===== config.mk =====
export PLATFORM = ihp-sg13g2
export DESIGN_NAME = captura_frame_ctrl
export DESIGN_NICKNAME = d
export VERILOG_FILES = /design/src/rtl/captura_pkg.sv /design/src/rtl/detector_flanco.sv /design/src/rtl/captura_frame_ctrl.sv
export SDC_FILE = /design/constraint.sdc
export NUM_CORES = 1
export LEC_CHECK = 0
export ABC_AREA = 1
export BUFFER_PORTS_ARGS = -buffer_cell sg13g2_buf_1
export CAP_MARGIN = 15
export CORE_UTILIZATION = 40
export DETAILED_ROUTE_END_ITERATION = 16
export PLACE_DENSITY = 0.63
export SYNTH_ARGS = -nofsm -noshare
export SYNTH_HDL_FRONTEND = slang
export SYNTH_HIERARCHICAL = 1
export SYNTH_SLANG_ARGS = --single-unit

===== constraint.sdc =====
create_clock -name PCLK -period 3.45 [get_ports PCLK]
set_clock_uncertainty 0.15 [all_clocks]
set_input_delay 0.345 -clock PCLK [delete_from_list [all_inputs] [get_ports PCLK]]
set_output_delay 0.345 -clock PCLK [all_outputs]
set_load 0.02 [all_outputs]

===== src/rtl/captura_pkg.sv =====
// Shared definitions for the camera frame-capture controller: the capture
// state enumeration, frame-buffer address width and default geometry.
package captura_pkg;

    localparam int ADDR_W      = 17;
    localparam int LINE_W      = 8;
    localparam int H_PIX_DEF   = 320;
    localparam int V_LINES_DEF = 240;

    typedef enum logic [1:0] {
        ST_IDLE     = 2'd0,
        ST_WAIT_SOF = 2'd1,
        ST_CAPTURE  = 2'd2,
        ST_DONE     = 2'd3
    } cap_state_t;

endpackage


===== src/rtl/detector_flanco.sv =====
// Edge detector: keeps the previous sample of a level input and emits
// registered one-cycle rise/fall strobes.
module detector_flanco (
    input  logic PCLK,
    input  logic rst,
    input  logic sig,
    output logic rise,
    output logic fall
);

    logic sig_q;

    // Sample the level and register the edge strobes against the previous sample.
    always_ff @(posedge PCLK or posedge rst) begin
        if (rst) begin
            sig_q <= 1'b0;
            rise  <= 1'b0;
            fall  <= 1'b0;
        end else begin
            sig_q <= sig;
            rise  <= sig & ~sig_q;
            fall  <= ~sig & sig_q;
        end
    end

endmodule


===== src/rtl/captura_frame_ctrl.sv =====
// Camera frame-capture controller. Arms on start, waits for the start of a
// frame (VSYNC falling), writes one frame-buffer word per assembled pixel,
// and closes the frame on VSYNC rising or after V_LINES lines.
// Optional build macro CAPTURA_LINE_CHECK_EN adds a per-line pixel-count
// check feeding err_line; without it err_line reports address overflow only.
module captura_frame_ctrl
    import captura_pkg::*;
#(
    parameter int H_PIX   = H_PIX_DEF,
    parameter int V_LINES = V_LINES_DEF
) (
    input  logic              PCLK,
    input  logic              rst,
    input  logic              start,
    input  logic              continuous,
    input  logic              VSYNC,
    input  logic              HREF,
    input  logic              pix_we_in,
    output logic              cap_en,
    output logic [ADDR_W-1:0] DP_RAM_addr_in,
    output logic              DP_RAM_regW,
    output logic              busy,
    output logic              frame_done,
    output logic              err_line,
    output logic [LINE_W-1:0] line_cnt
);

    localparam logic [ADDR_W-1:0] ADDR_MAX = ADDR_W'(H_PIX * V_LINES - 1);

    function automatic logic [LINE_W-1:0] sat_inc_line(input logic [LINE_W-1:0] v);
        return (v == {LINE_W{1'b1}}) ? v : v + LINE_W'(1);
    endfunction

    function automatic logic [ADDR_W-1:0] sat_inc_addr(input logic [ADDR_W-1:0] v,
                                                       input logic [ADDR_W-1:0] lim);
        return (v == lim) ? v : v + ADDR_W'(1);
    endfunction

    cap_state_t        state, state_n;
    logic              vs_rise, vs_fall;
    logic              hr_rise_unused, hr_fall;
    logic              sof;
    logic              lines_done;
    logic              pix_hit;
    logic              accept;
    logic              drop;
    logic              full;
    logic              line_bad;
    logic [ADDR_W-1:0] addr_nxt;

    detector_flanco u_det_vsync (
        .PCLK (PCLK),
        .rst  (rst),
        .sig  (VSYNC),
        .rise (vs_rise),
        .fall (vs_fall)
    );

    // The line start is implied by HREF itself; only the line end is used.
    detector_flanco u_det_href (
        .PCLK (PCLK),
        .rst  (rst),
        .sig  (HREF),
        .rise (hr_rise_unused),
        .fall (hr_fall)
    );

    assign sof        = (state == ST_WAIT_SOF) && vs_fall;
    assign lines_done = (int'(line_cnt) >= V_LINES);
    assign pix_hit    = pix_we_in && HREF && (state == ST_CAPTURE);
    // A strobe in the cycle the frame closes would write outside CAPTURE, so it is not taken.
    assign accept     = pix_hit && !full && (state_n == ST_CAPTURE);
    assign drop       = pix_hit && full;
    // Address the next accepted strobe will be written to (a pending write has not advanced it yet).
    assign addr_nxt   = DP_RAM_addr_in + ADDR_W'(DP_RAM_regW);

    // State register.
    always_ff @(posedge PCLK or posedge rst) begin
        if (rst) begin
            state <= ST_IDLE;
        end else begin
            state <= state_n;
        end
    end

    // Next-state and state-decoded outputs; VSYNC rising wins over the line limit and any fall in CAPTURE.
    always_comb begin
        state_n    = state;
        busy       = 1'b1;
        cap_en     = 1'b0;
        frame_done = 1'b0;
        case (state)
            ST_IDLE: begin
                busy = 1'b0;
                if (start) state_n = ST_WAIT_SOF;
            end
            ST_WAIT_SOF: begin
                cap_en = 1'b1;
                if (vs_fall) state_n = ST_CAPTURE;
            end
            ST_CAPTURE: begin
                cap_en = 1'b1;
                if (vs_rise || lines_done) state_n = ST_DONE;
            end
            ST_DONE: begin
                frame_done = 1'b1;
                state_n    = continuous ? ST_WAIT_SOF : ST_IDLE;
            end
            default: begin
                state_n = ST_IDLE;
            end
        endcase
    end

    // Write stage: strobe accepted now, write issued next cycle, address advanced after the write.
    always_ff @(posedge PCLK or posedge rst) begin
        if (rst) begin
            DP_RAM_regW    <= 1'b0;
            DP_RAM_addr_in <= '0;
            full           <= 1'b0;
        end else begin
            DP_RAM_regW <= accept;
            if (sof) begin
                DP_RAM_addr_in <= '0;
                full           <= 1'b0;
            end else begin
                if (DP_RAM_regW) DP_RAM_addr_in <= sat_inc_addr(DP_RAM_addr_in, ADDR_MAX);
                if (accept && (addr_nxt == ADDR_MAX)) full <= 1'b1;
            end
        end
    end

    // Line counter and sticky error flag.
    always_ff @(posedge PCLK or posedge rst) begin
        if (rst) begin
            line_cnt <= '0;
            err_line <= 1'b0;
        end else begin
            if (sof) begin
                line_cnt <= '0;
            end else if ((state == ST_CAPTURE) && hr_fall) begin
                line_cnt <= sat_inc_line(line_cnt);
            end
            if ((state == ST_IDLE) && start) begin
                err_line <= 1'b0;
            end else if (drop || line_bad) begin
                err_line <= 1'b1;
            end
        end
    end

`ifdef CAPTURA_LINE_CHECK_EN
    logic [ADDR_W-1:0] pix_cnt;

    assign line_bad = (state == ST_CAPTURE) && hr_fall && (pix_cnt != ADDR_W'(H_PIX));

    // Count strobes on the current line; a strobe coinciding with the line-end strobe opens the next line.
    always_ff @(posedge PCLK or posedge rst) begin
        if (rst) begin
            pix_cnt <= '0;
        end else if (sof) begin
            pix_cnt <= '0;
        end else if ((state == ST_CAPTURE) && hr_fall) begin
            pix_cnt <= pix_hit ? ADDR_W'(1) : '0;
        end else if (pix_hit) begin
            pix_cnt <= sat_inc_addr(pix_cnt, {ADDR_W{1'b1}});
        end
    end
`else
    assign line_bad = 1'b0;
`endif

endmodule


* Word level (Yosys, flattened, before mapping)
Index checks and enable logic that the tools add are counted.
W data, S select, Z words.
** Word-level totals
- Logic and storage cells :: 67
- Output and inout port bits :: 30
- Register bits after elaboration :: 35
- Input bits :: 7
** Operators by class
- Equality and inequality tests :: 9
- Add/sub/neg operators :: 3
- Bitwise operators :: 6
- Muxes and demuxes :: 18
- Reduce and logical (&&, ||, !) cells :: 19
- Magnitude comparators :: 1
** Operator list (number)
- $mux W17 :: 3
- $eq A17 B17 Y1 const B :: 2
- $mux W8 :: 3
- $add A17 B1 Y17 :: 1
- $add A17 B1 Y17 const B :: 1
- $logic_and A1 B1 Y1 :: 9
- $add A8 B1 Y8 const B :: 1
- $eq A8 B8 Y1 const B :: 1
- $ge A8 B8 Y1 const B :: 1
- $mux W1 :: 8
- $pmux W2 S4 :: 1
- $reduce_bool A2 Y1 :: 4
- $eq A2 B2 Y1 const B :: 3
- $mux W2 :: 3
- $ne A2 B2 Y1 const B :: 2
- $reduce_and A2 Y1 :: 2
- $and A1 B1 Y1 :: 3
- $not A1 Y1 :: 3
- $eq A2 B1 Y1 const B :: 1
- $logic_not A2 Y1 :: 1
- $reduce_or A2 Y1 :: 1
- $logic_not A1 Y1 :: 1
- $logic_or A1 B1 Y1 :: 1

* Longest topological paths before layout
Gate-level depths: netlist of run 1.
- Word-level depth :: 9
- Depth in mapped cells :: 11
- Mapped depth without buffers :: 11

* By module
The synthesis of run 1 kept the hierarchy.
** Modules (own cells, without submodules)
- captura_frame_ctrl :: seq. area each 1469.7 µm², cells each 222, area each 3077.1 µm², times used 1
- detector_flanco :: seq. area each 147.0 µm², cells each 8, area each 188.7 µm², times used 2

* Least setup slack after synthesis of run 1
No wires, ideal clock.
- Path type :: reg2reg
- Start :: register DP_RAM_addr_in[0]
- End :: register DP_RAM_addr_in[0]
- Period minus slack after synthesis :: 1.263 ns
- Stages on the path, launching flop included :: 10
- Data arrival time :: 0.991 ns
- Required time :: 3.179 ns
- Path buffers :: 0
- Path slack :: 2.187 ns
- Cells stage by stage :: dfrbpq_1 > nand2_2 > nor2_2 > nand2_2 > nor2b_2 > nand2_1 > nand2_2 > nand2_2 > nand2_2 > nor2b_1
** On the way
- Word-level cells in the longest chain between the ends :: 4
- Elaborated cells on any way between the ends :: 7
- Those cells by class :: add/sub: 1; eq/ne: 2; mux: 3; reduce/logical: 1
** RTL lines
- from (decl) :: RTL line captura_frame_ctrl.sv:20 : output logic [ADDR_W-1:0] DP_RAM_addr_in,
- from (signal assigned) :: RTL line captura_frame_ctrl.sv:127 : if (DP_RAM_regW) DP_RAM_addr_in <= sat_inc_addr(DP_RAM_addr_in, ADDR_MAX);
- $add A17 B1 Y17 :: RTL line captura_frame_ctrl.sv:36 : return (v == lim) ? v : v + ADDR_W'(1);
- $mux W17 :: RTL line captura_frame_ctrl.sv:36
- $mux W17 :: RTL line captura_frame_ctrl.sv:127
- $mux W17 :: RTL line captura_frame_ctrl.sv:123 : if (sof) begin
Several ways; a longest one is shown, not always the timed one. The select of a mux whose other input is x is not followed.
A chain may end at the register's enable or synchronous reset.

* Final worst setup path of run 1
Ends and elaborated chain as after synthesis.

==> results of run 1 <==
==> flip-flops by register name, indices dropped and copies added (netlist names) <==
register,flops
u_det_href/sig_q,1
err_line,1
DP_RAM_addr_in,17
u_det_vsync/rise,1
u_det_href/fall,1
state,2
line_cnt,8
DP_RAM_regW,1
u_det_vsync/sig_q,1
u_det_vsync/fall,1
full,1
==> final cells by class <==
| class | instances | share of cell area (%) |
|---|---|---|
| Sequential cell | 35 | 44.4 |
| Multi-Input combinational cell | 163 | 37.6 |
| Timing Repair Buffer | 45 | 8.47 |
| Inverter | 35 | 5.36 |
| Clock buffer | 9 | 3.39 |
| Clock inverter | 5 | 0.706 |
==> routing by layer <==
metal	share of wire (%)	vias up	global-route usage, %
Metal1	-	898	-
Metal2	57	687	15.3
Metal3	42	21	8.65
Metal4	1.2	0	0
Metal5	0	-	0
==> final timing paths <==
kind | startpoint | to | slack [ns] | cells past startpoint
setup / recovery | DP_RAM_addr_in[0]$_DFFE_PP0P_ | DP_RAM_addr_in[0]$_DFFE_PP0P_ | 1.98 | 10
hold / removal | VSYNC | u_det_vsync/sig_q$_DFF_PP0_ | 0.09 | 1
setup reg to reg | DP_RAM_addr_in[0]$_DFFE_PP0P_ | DP_RAM_addr_in[0]$_DFFE_PP0P_ | 1.98 | 10
hold reg to reg | u_det_href/sig_q$_DFF_PP0_ | u_det_href/fall$_DFF_PP0_ | 0.11 | 2
max in group asynchronous | rst | DP_RAM_addr_in[12]$_DFFE_PP0P_ | 2.36 | 4
min in group asynchronous | rst | u_det_href/fall$_DFF_PP0_ | 0.21 | 2
==> through the flow <==
step | std cells | utilization [%] | setup slack [ns] | instance area [um2] | hold WS (ns)
floorplan | 235 | - | 2.19 | 3390 | 0.0898
global placement | 278 | 46.4 | 2.04 | 3700 | 0.0967
detailed placement | 278 | 46.4 | 2.03 | 3700 | 0.0922
CTS | 292 | 48.4 | 1.98 | 3860 | 0.0879
global route | 292 | 48.4 | 1.86 | 3860 | 0.0761
finish | 292 | 48.4 | 1.98 | 3860 | 0.0907
==> critical path, delay by kind of cell, from the launching register on <==
family / cells / cell delay, ns
DFF: 1 / 0.26
and+or+nand+nor: 9 / 0.79
buffers and inverters: 1 / 0.16
==> cell usage in the layout (no fill, tap or decap) <==
master and count:
nand2_2 9, nor2b_2 2, or2_1 1, o21ai_1 15
nand4_1 4, a21oi_1 13, buf_1 45, nor3_2 3
xor2_1 1, inv_2 9, nand3_1 11, inv_1 31
nor2_1 23, dfrbpq_1 35, nand3b_1 2, a22oi_1 2
nor2_2 8, nor3_1 11, nor2b_1 6, a221oi_1 1
nand2_1 46, nand2b_1 1, and3_1 2, and2_1 1
buf_4 9, nor4_1 1
==> power breakdown <==
part           internal (mW)  switching (mW)  total, mW
sequential             0.593          0.0284      0.622
clock                 0.0997          0.0970      0.197
combinational         0.0428          0.0895      0.132
==> results.ini, run 1 <==
[run_status]
outcome=completed

[floorplanning]
start_util_pct=42.5
dieArea_um2=16100
taps=0
die_w_um=127
die_y_um=127
num_rows=23
ios=37
core_area_um2=7970

[placed_design]
dp_hpwl_mm=4.82
gp_congestion=0.472
io_buffers=36

[grt]
track_usage_pct=5.80
grt_pass1_vias=1651
grt_pass1_wl_mm=10.2
globalRouteOverflowTotal=0
antenna_found_initial=0
grt_max_degree=9

[worst_setup_path]
cp-start-kind=register
crit_path_max_incr_delay_ns=0.26
arrival_ns=1.43
worstPathCellList=nand2_2 -> nor2_2 -> nand2_2 -> nor2b_2 -> nand2_1 -> nand2_2 -> nand2_2 -> buf_1 -> nand2_2 -> nor2b_1
critPathCaptureType=register
crit_path_max_fanout=8
slowest_stage=dfrbpq_1
path_common_cell=nand2_2
crit_type=reg2reg
required_ns=3.41

[detailed_routing]
initialDrtViolationCount=78
vias=1606
wirelength_mm=6.26
wl_metal2_mm=3.55
drc=0
viasPerCell=5.50
metal3_length_mm=2.63
detail_route.first_pass.iterations=4
ant_nets=0
wl_metal4_um=73
routedWlPerCell_um=21.4

[layout]
diodes=0
fillers=490
syn_to_final_growth_pct=13.9
layout-drive-gt1-share_pct=13.7
multi_input_area_um2=1450
nets=296
regArea_um2=1710

[clocking]
hold_buffers=0
clkLatencyLatePin_ns=0.23
clk_path_buf_depth=2
clock_sinks=35
root_buffer=buf_4
cts_inserted_buffers=9
htree_levels=3
clk_pin_slew_worst_paths_ns=0.04
cts_tree=done
cts_setup_buffers=0
cts_resized=0

[sta]
rsz0062_at_grt=no
fmax_ghz=0.681
hold_viol_final=0
fin_crit_sh_pct=42.6
setup_viol_count_final=0
fanout_violations=0
drv_slew=0
finalCriticalPeriod_ns=1.47
tightest_slew_ns=0.217
fin_tns_setup_ns=0
slew-limit-headroom_pct=91.3

[synth]
yosys_warnings=5
synth_area_um2=3390
synth_nets=242
synth_cells=235
avgSynthCellArea_um2=14.4

[pwr]
power.leakage_nw=267
total_power_mw=0.951
ir_drop_v=0.00293
power_density_nw_per_um2=246

[run]
cap_violations=0

[hold_path]
min_path_type=in2reg

(Power assumes the default switching activity.)
==> run 2: changes to the inputs <==
- clock period: 3.45 -> 1.5 ns (I/O delays scaled with it)
==> run 2 against run 1 <==
- utilization increased by 1.5 points
- total power increased by 130%
- highest routed layer unchanged
- register-to-register slack got worse by 1.9 ns
- final cell count increased by 2.7%
- clock power increased by 130%
- sequential share of layout area decreased by 1.4 points
- worst hold slack got worse by 0.074 ns
- design area increased by 3.2%
- setup slack got worse by 1.9 ns
- largest power group unchanged
- die area unchanged
==> results.ini, run 2 (synthesis results as in run 1) <==
[run_status]
outcome=completed

[grt]
use_metal2_pct=14.8
use_metal3_pct=9.66
grt_util_metal4_pct=0.0589
globalRouteOverflowTotal=0
grt_pass1_wl_mm=10.4
antenna_found_initial=0
grt_max_degree=9
track_usage_pct=5.97
top_usage_layer=Metal2
grt_pass1_vias=1717

[pwr]
total_power_mw=2.20
pwr-share-clk_pct=20.5
internal-power_mw=1.70
combPwrFrac_pct=15.0
power_density_nw_per_um2=553
ir_drop_v=0.00638
power.leakage_nw=259
sw_frac_of_total_pct=22.5
power_frac_seq_pct=64.5
p_switching_mw=0.495

[worst_setup_path]
crit_type=reg2reg
required_ns=1.42
path_common_cell=inv_1
crit_path_max_incr_delay_ns=0.23
slowest_stage=dfrbpq_1
arrival_ns=1.30
cp-start-kind=register
critPathCaptureType=register
worstPathCellList=inv_1 -> nor3_2 -> nand3_1 -> nor3_1 -> inv_1 -> a221oi_1
crit_path_max_fanout=5

[floorplanning]
die_y_um=127
ios=37
start_util_pct=42.5
die_w_um=127
taps=0
core_area_um2=7970
dieArea_um2=16100
num_rows=23

[detailed_routing]
detail_route.first_pass.iterations=4
routedWlPerCell_um=21.4
wl_metal4_um=131
initialDrtViolationCount=67
wl_metal2_mm=3.47
metal3_length_mm=2.82
viasPerCell=5.44
drc=0
ant_nets=0
vias=1631
wirelength_mm=6.42

[clocking]
htree_levels=3
clk_path_buf_depth=2
clk_pin_slew_worst_paths_ns=0.04
cts_setup_buffers=0
cts_tree=done
cts_inserted_buffers=9
clkLatencyLatePin_ns=0.23
clock_sinks=35
root_buffer=buf_4

[layout]
top_register=DP_RAM_addr_in
nets=304
largest_reg_flops=17
layout-drive-gt1-share_pct=14.0
reg.largest.list=DP_RAM_addr_in (17), line_cnt (8), state (2)
syn_to_final_growth_pct=17.5
diodes=0
final_cell_mix=46 x nand2_1, 46 x buf_1, 35 x dfrbpq_1

[sta]
fin_tns_setup_ns=0
fin_crit_sh_pct=91.5
drv_slew=0
fanout_violations=0
finalCriticalPeriod_ns=1.37
slew-limit-headroom_pct=90.2
hold_viol_final=0
setup_viol_count_final=0
rsz0062_at_grt=no
fmax_ghz=0.728
tightest_slew_ns=0.246

[placed_design]
io_buffers=36
gp_congestion=0.472
dp_hpwl_mm=4.97

[hold_path]
min_path_type=in2async

[run]
cap_violations=0

[run 2: cell count changes in the layout (fill, tap and decap cells not counted)]
| cell | before | now |
|---|---|---|
| buf_8 | 0 | 1 |
| buf_2 | 0 | 1 |
| buf_1 | 45 | 46 |
| dlygate4sd3_1 | 0 | 5 |
[run 2: cell type report]
class / instances / area, um2
Clock buffer: 9 / 131
Clock inverter: 5 / 27.2
Fill cell: 498 / 3990
Inverter: 35 / 207
Multi-Input combinational cell: 163 / 1450
Sequential cell: 35 / 1710
Timing Repair Buffer: 53 / 448
[run 2: power by group through the flow]
stage               Combinational [mW]  Clock (mW)  Sequential (mW)
floorplan                        0.184           0             1.45
global placement                 0.323           0             1.43
detailed placement               0.327           0             1.43
CTS                              0.336       0.467             1.42
global route                     0.371       0.503             1.43
finish                           0.330       0.450             1.42
[run 2: timing repair]
action,in CTS,in global routing
resized for setup,0,0
endpoints found under the hold margin,7,0
hold buffers,5,0
[run 2: metrics by stage]
step	hold WS (ns)	cells	setup slack (ns)	area [um2]	utilization, %
floorplan	0.0322	235	0.237	3390	-
global route	0.0188	300	0.00885	3980	49.9
detailed placement	0.0969	281	0.144	3740	46.9
global placement	0.0921	281	0.127	3740	46.9
CTS	0.0103	300	0.118	3980	49.9
finish	0.0167	300	0.127	3980	49.9
[run 2: final timing paths]
kind                       cells past startpoint                          start  slack (ns)                             end
max in group asynchronous                      3                            rst        0.79   DP_RAM_addr_in[8]$_DFFE_PP0P_
hold reg to reg                                2     u_det_href/sig_q$_DFF_PP0_        0.11       u_det_href/fall$_DFF_PP0_
setup reg to reg                               6  DP_RAM_addr_in[4]$_DFFE_PP0P_        0.13  DP_RAM_addr_in[12]$_DFFE_PP0P_
setup / recovery                               6  DP_RAM_addr_in[4]$_DFFE_PP0P_        0.13  DP_RAM_addr_in[12]$_DFFE_PP0P_
hold / removal                                 2                            rst        0.02      u_det_href/sig_q$_DFF_PP0_
min in group PCLK                              4                     continuous        0.08           DP_RAM_regW$_DFF_PP0_
[run 2: worst max-delay path: cells and delay by family (launching register included)]
kind	cells	cell delay [ns]
and+or+nand+nor	3	0.53
DFF	1	0.23
AOI/OAI and AO/OA	1	0.15
buffers and inverters	2	0.15
[run 2: metal layers]
layer   part of all wire [%]  vias up
Metal4                   2.0        0
Metal1                     -      911
Metal2                    54      697
Metal3                    44       23
Metal5                     0        -
==> run 3: changes to the inputs <==
==> constraint.sdc (replaced) <==
create_clock -name PCLK -period 1.5 [get_ports PCLK]
set_clock_uncertainty 0.15 [all_clocks]
set_input_delay 0.3 -clock PCLK [delete_from_list [all_inputs] [get_ports PCLK]]
set_output_delay 0.3 -clock PCLK [all_outputs]
set_load 0.02 [all_outputs]
==> run 3 against run 2 <==
- register-to-register slack about the same
- utilization down 0.64 points
- setup slack worse by 0.0016 ns
- critical endpoint is now DP_RAM_addr_in[8]$_DFFE_PP0P_
==> results.ini, run 3 (synthesis results as in run 1) <==
[floorplanning]
ios=37
start_util_pct=42.5
core_area_um2=7970
die_w_um=127
num_rows=23
dieArea_um2=16100
taps=0
die_y_um=127

[layout]
reg.largest.list=DP_RAM_addr_in (17), line_cnt (8), state (2)
final_cells=299
top_register=DP_RAM_addr_in
fillers=486
layout-drive-gt1-share_pct=14.4
regArea_um2=1720
final_cell_mix=50 x buf_1, 46 x nand2_1, 34 x dfrbpq_1
nets=303
multi_input_area_um2=1450
diodes=0
largest_reg_flops=17
final_area_um2=3930
final_common_cell=buf_1
syn_to_final_growth_pct=16.0

[sta]
fanout_violations=0
hold_viol_final=0
drv_slew=0
fin_tns_setup_ns=0
setup_viol_count_final=0
fmax_ghz=0.728
worst_slack_ns=0.126
fin_crit_sh_pct=91.6
slew-limit-headroom_pct=91.7
tightest_slew_ns=0.207
rsz0062_at_grt=no
finalCriticalPeriod_ns=1.37

[pwr]
combPwrFrac_pct=15.0
internal-power_mw=1.70
pwr-share-clk_pct=20.6
p_switching_mw=0.498
total_power_mw=2.20
power_frac_seq_pct=64.3
power.leakage_nw=265
ir_drop_v=0.0127
power_density_nw_per_um2=560
sw_frac_of_total_pct=22.6

[worst_setup_path]
critPathCaptureType=register
cp-start-kind=register
crit_path_max_fanout=8
arrival_ns=1.32
required_ns=1.45
crit_type=reg2reg

[run]
cap_violations=0

[detailed_routing]
viasPerCell=5.44
vias=1628
drc=0
wirelength_mm=6.33
initialDrtViolationCount=104
ant_nets=0
routedWlPerCell_um=21.2
detail_route.first_pass.iterations=4

[clocking]
cts_inserted_buffers=9
cts_tree=done
clock_sinks=35
htree_levels=3
clk_pin_slew_worst_paths_ns=0.04
root_buffer=buf_4
clkLatencyLatePin_ns=0.23
hold_buffers=0
clk_path_buf_depth=2

[placed_design]
post_dp_cell_area_um2=3750
place_ws_ns=0.118
io_buffers=36
dp_hpwl_mm=4.99
gp_congestion=0.472
placed_cells=283

[hold_path]
min_path_type=in2reg

[grt]
grt_max_degree=9
grt_pass1_wl_mm=10.5
track_usage_pct=5.96
grt_pass1_vias=1729
globalRouteOverflowTotal=0
antenna_found_initial=0

[run_status]
outcome=completed

run 3: cell count changes in the layout (fill, tap and decap cells not counted), sizes merged:
cell	change
buf	+4
dlygate4sd3	-5
run 3: worst paths after layout:
kind | from | end | slack [ns] | cells after the start
setup / recovery | DP_RAM_addr_in[2]$_DFFE_PP0P_ | DP_RAM_addr_in[8]$_DFFE_PP0P_ | 0.13 | 9
hold / removal | VSYNC | u_det_vsync/sig_q$_DFF_PP0_ | 0.05 | 1
setup reg to reg | DP_RAM_addr_in[2]$_DFFE_PP0P_ | DP_RAM_addr_in[8]$_DFFE_PP0P_ | 0.13 | 9
hold reg to reg | u_det_href/sig_q$_DFF_PP0_ | u_det_href/fall$_DFF_PP0_ | 0.10 | 2
max in group asynchronous | rst | DP_RAM_addr_in[0]$_DFFE_PP0P_ | 0.66 | 3
min in group asynchronous | rst | u_det_href/sig_q$_DFF_PP0_ | 0.16 | 2
run 3: power by group through the flow:
stage          clock network [mW]  registers [mW]  logic (mW)
2_1_floorplan                   0            1.45       0.184
3_3_place_gp                    0            1.43       0.327
3_5_place_dp                    0            1.43       0.332
4_1_cts                     0.465            1.42       0.335
5_1_grt                     0.505            1.42       0.379
6_report                    0.455            1.42       0.330
run 3: layout make-up:
type	count	area share, %
clock buffer	9	3.33
clock inverter	5	0.693
inverter	35	5.27
multi-input combinational	163	37.0
sequential	35	43.7
timing repair buffer	52	10.1
run 3: through the flow:
stage	hold WS, ns	util (%)
2_1_floorplan	0.0898	-
3_3_place_gp	0.0930	47.1
3_5_place_dp	0.0951	47.1
4_1_cts	0.0402	49.1
5_1_grt	0.0270	49.3
6_report	0.0499	49.3
run 3: layer usage:
layer   track usage (%)  vias up  routed length, um
Metal5                0        -                  0
Metal3             9.68       13               2860
Metal1                -      907                  -
Metal2             14.7      708               3350
Metal4                0        0                114
run 3: repair_timing:
item	in CTS	in global routing
setup buffers	0	2
setup endpoints to repair	0	3
resized for setup	0	1
run 3: critical path, cell delays in order, from the launching register on:
cell	delay (ns)
dfrbpq_1	0.22
nand2_2	0.09
nor2_2	0.11
nand2_2	0.08
nor2b_2	0.10
nand2_1	0.09
nand2_2	0.06
nand2_2	0.14
buf_1	0.12
o21ai_1	0.08
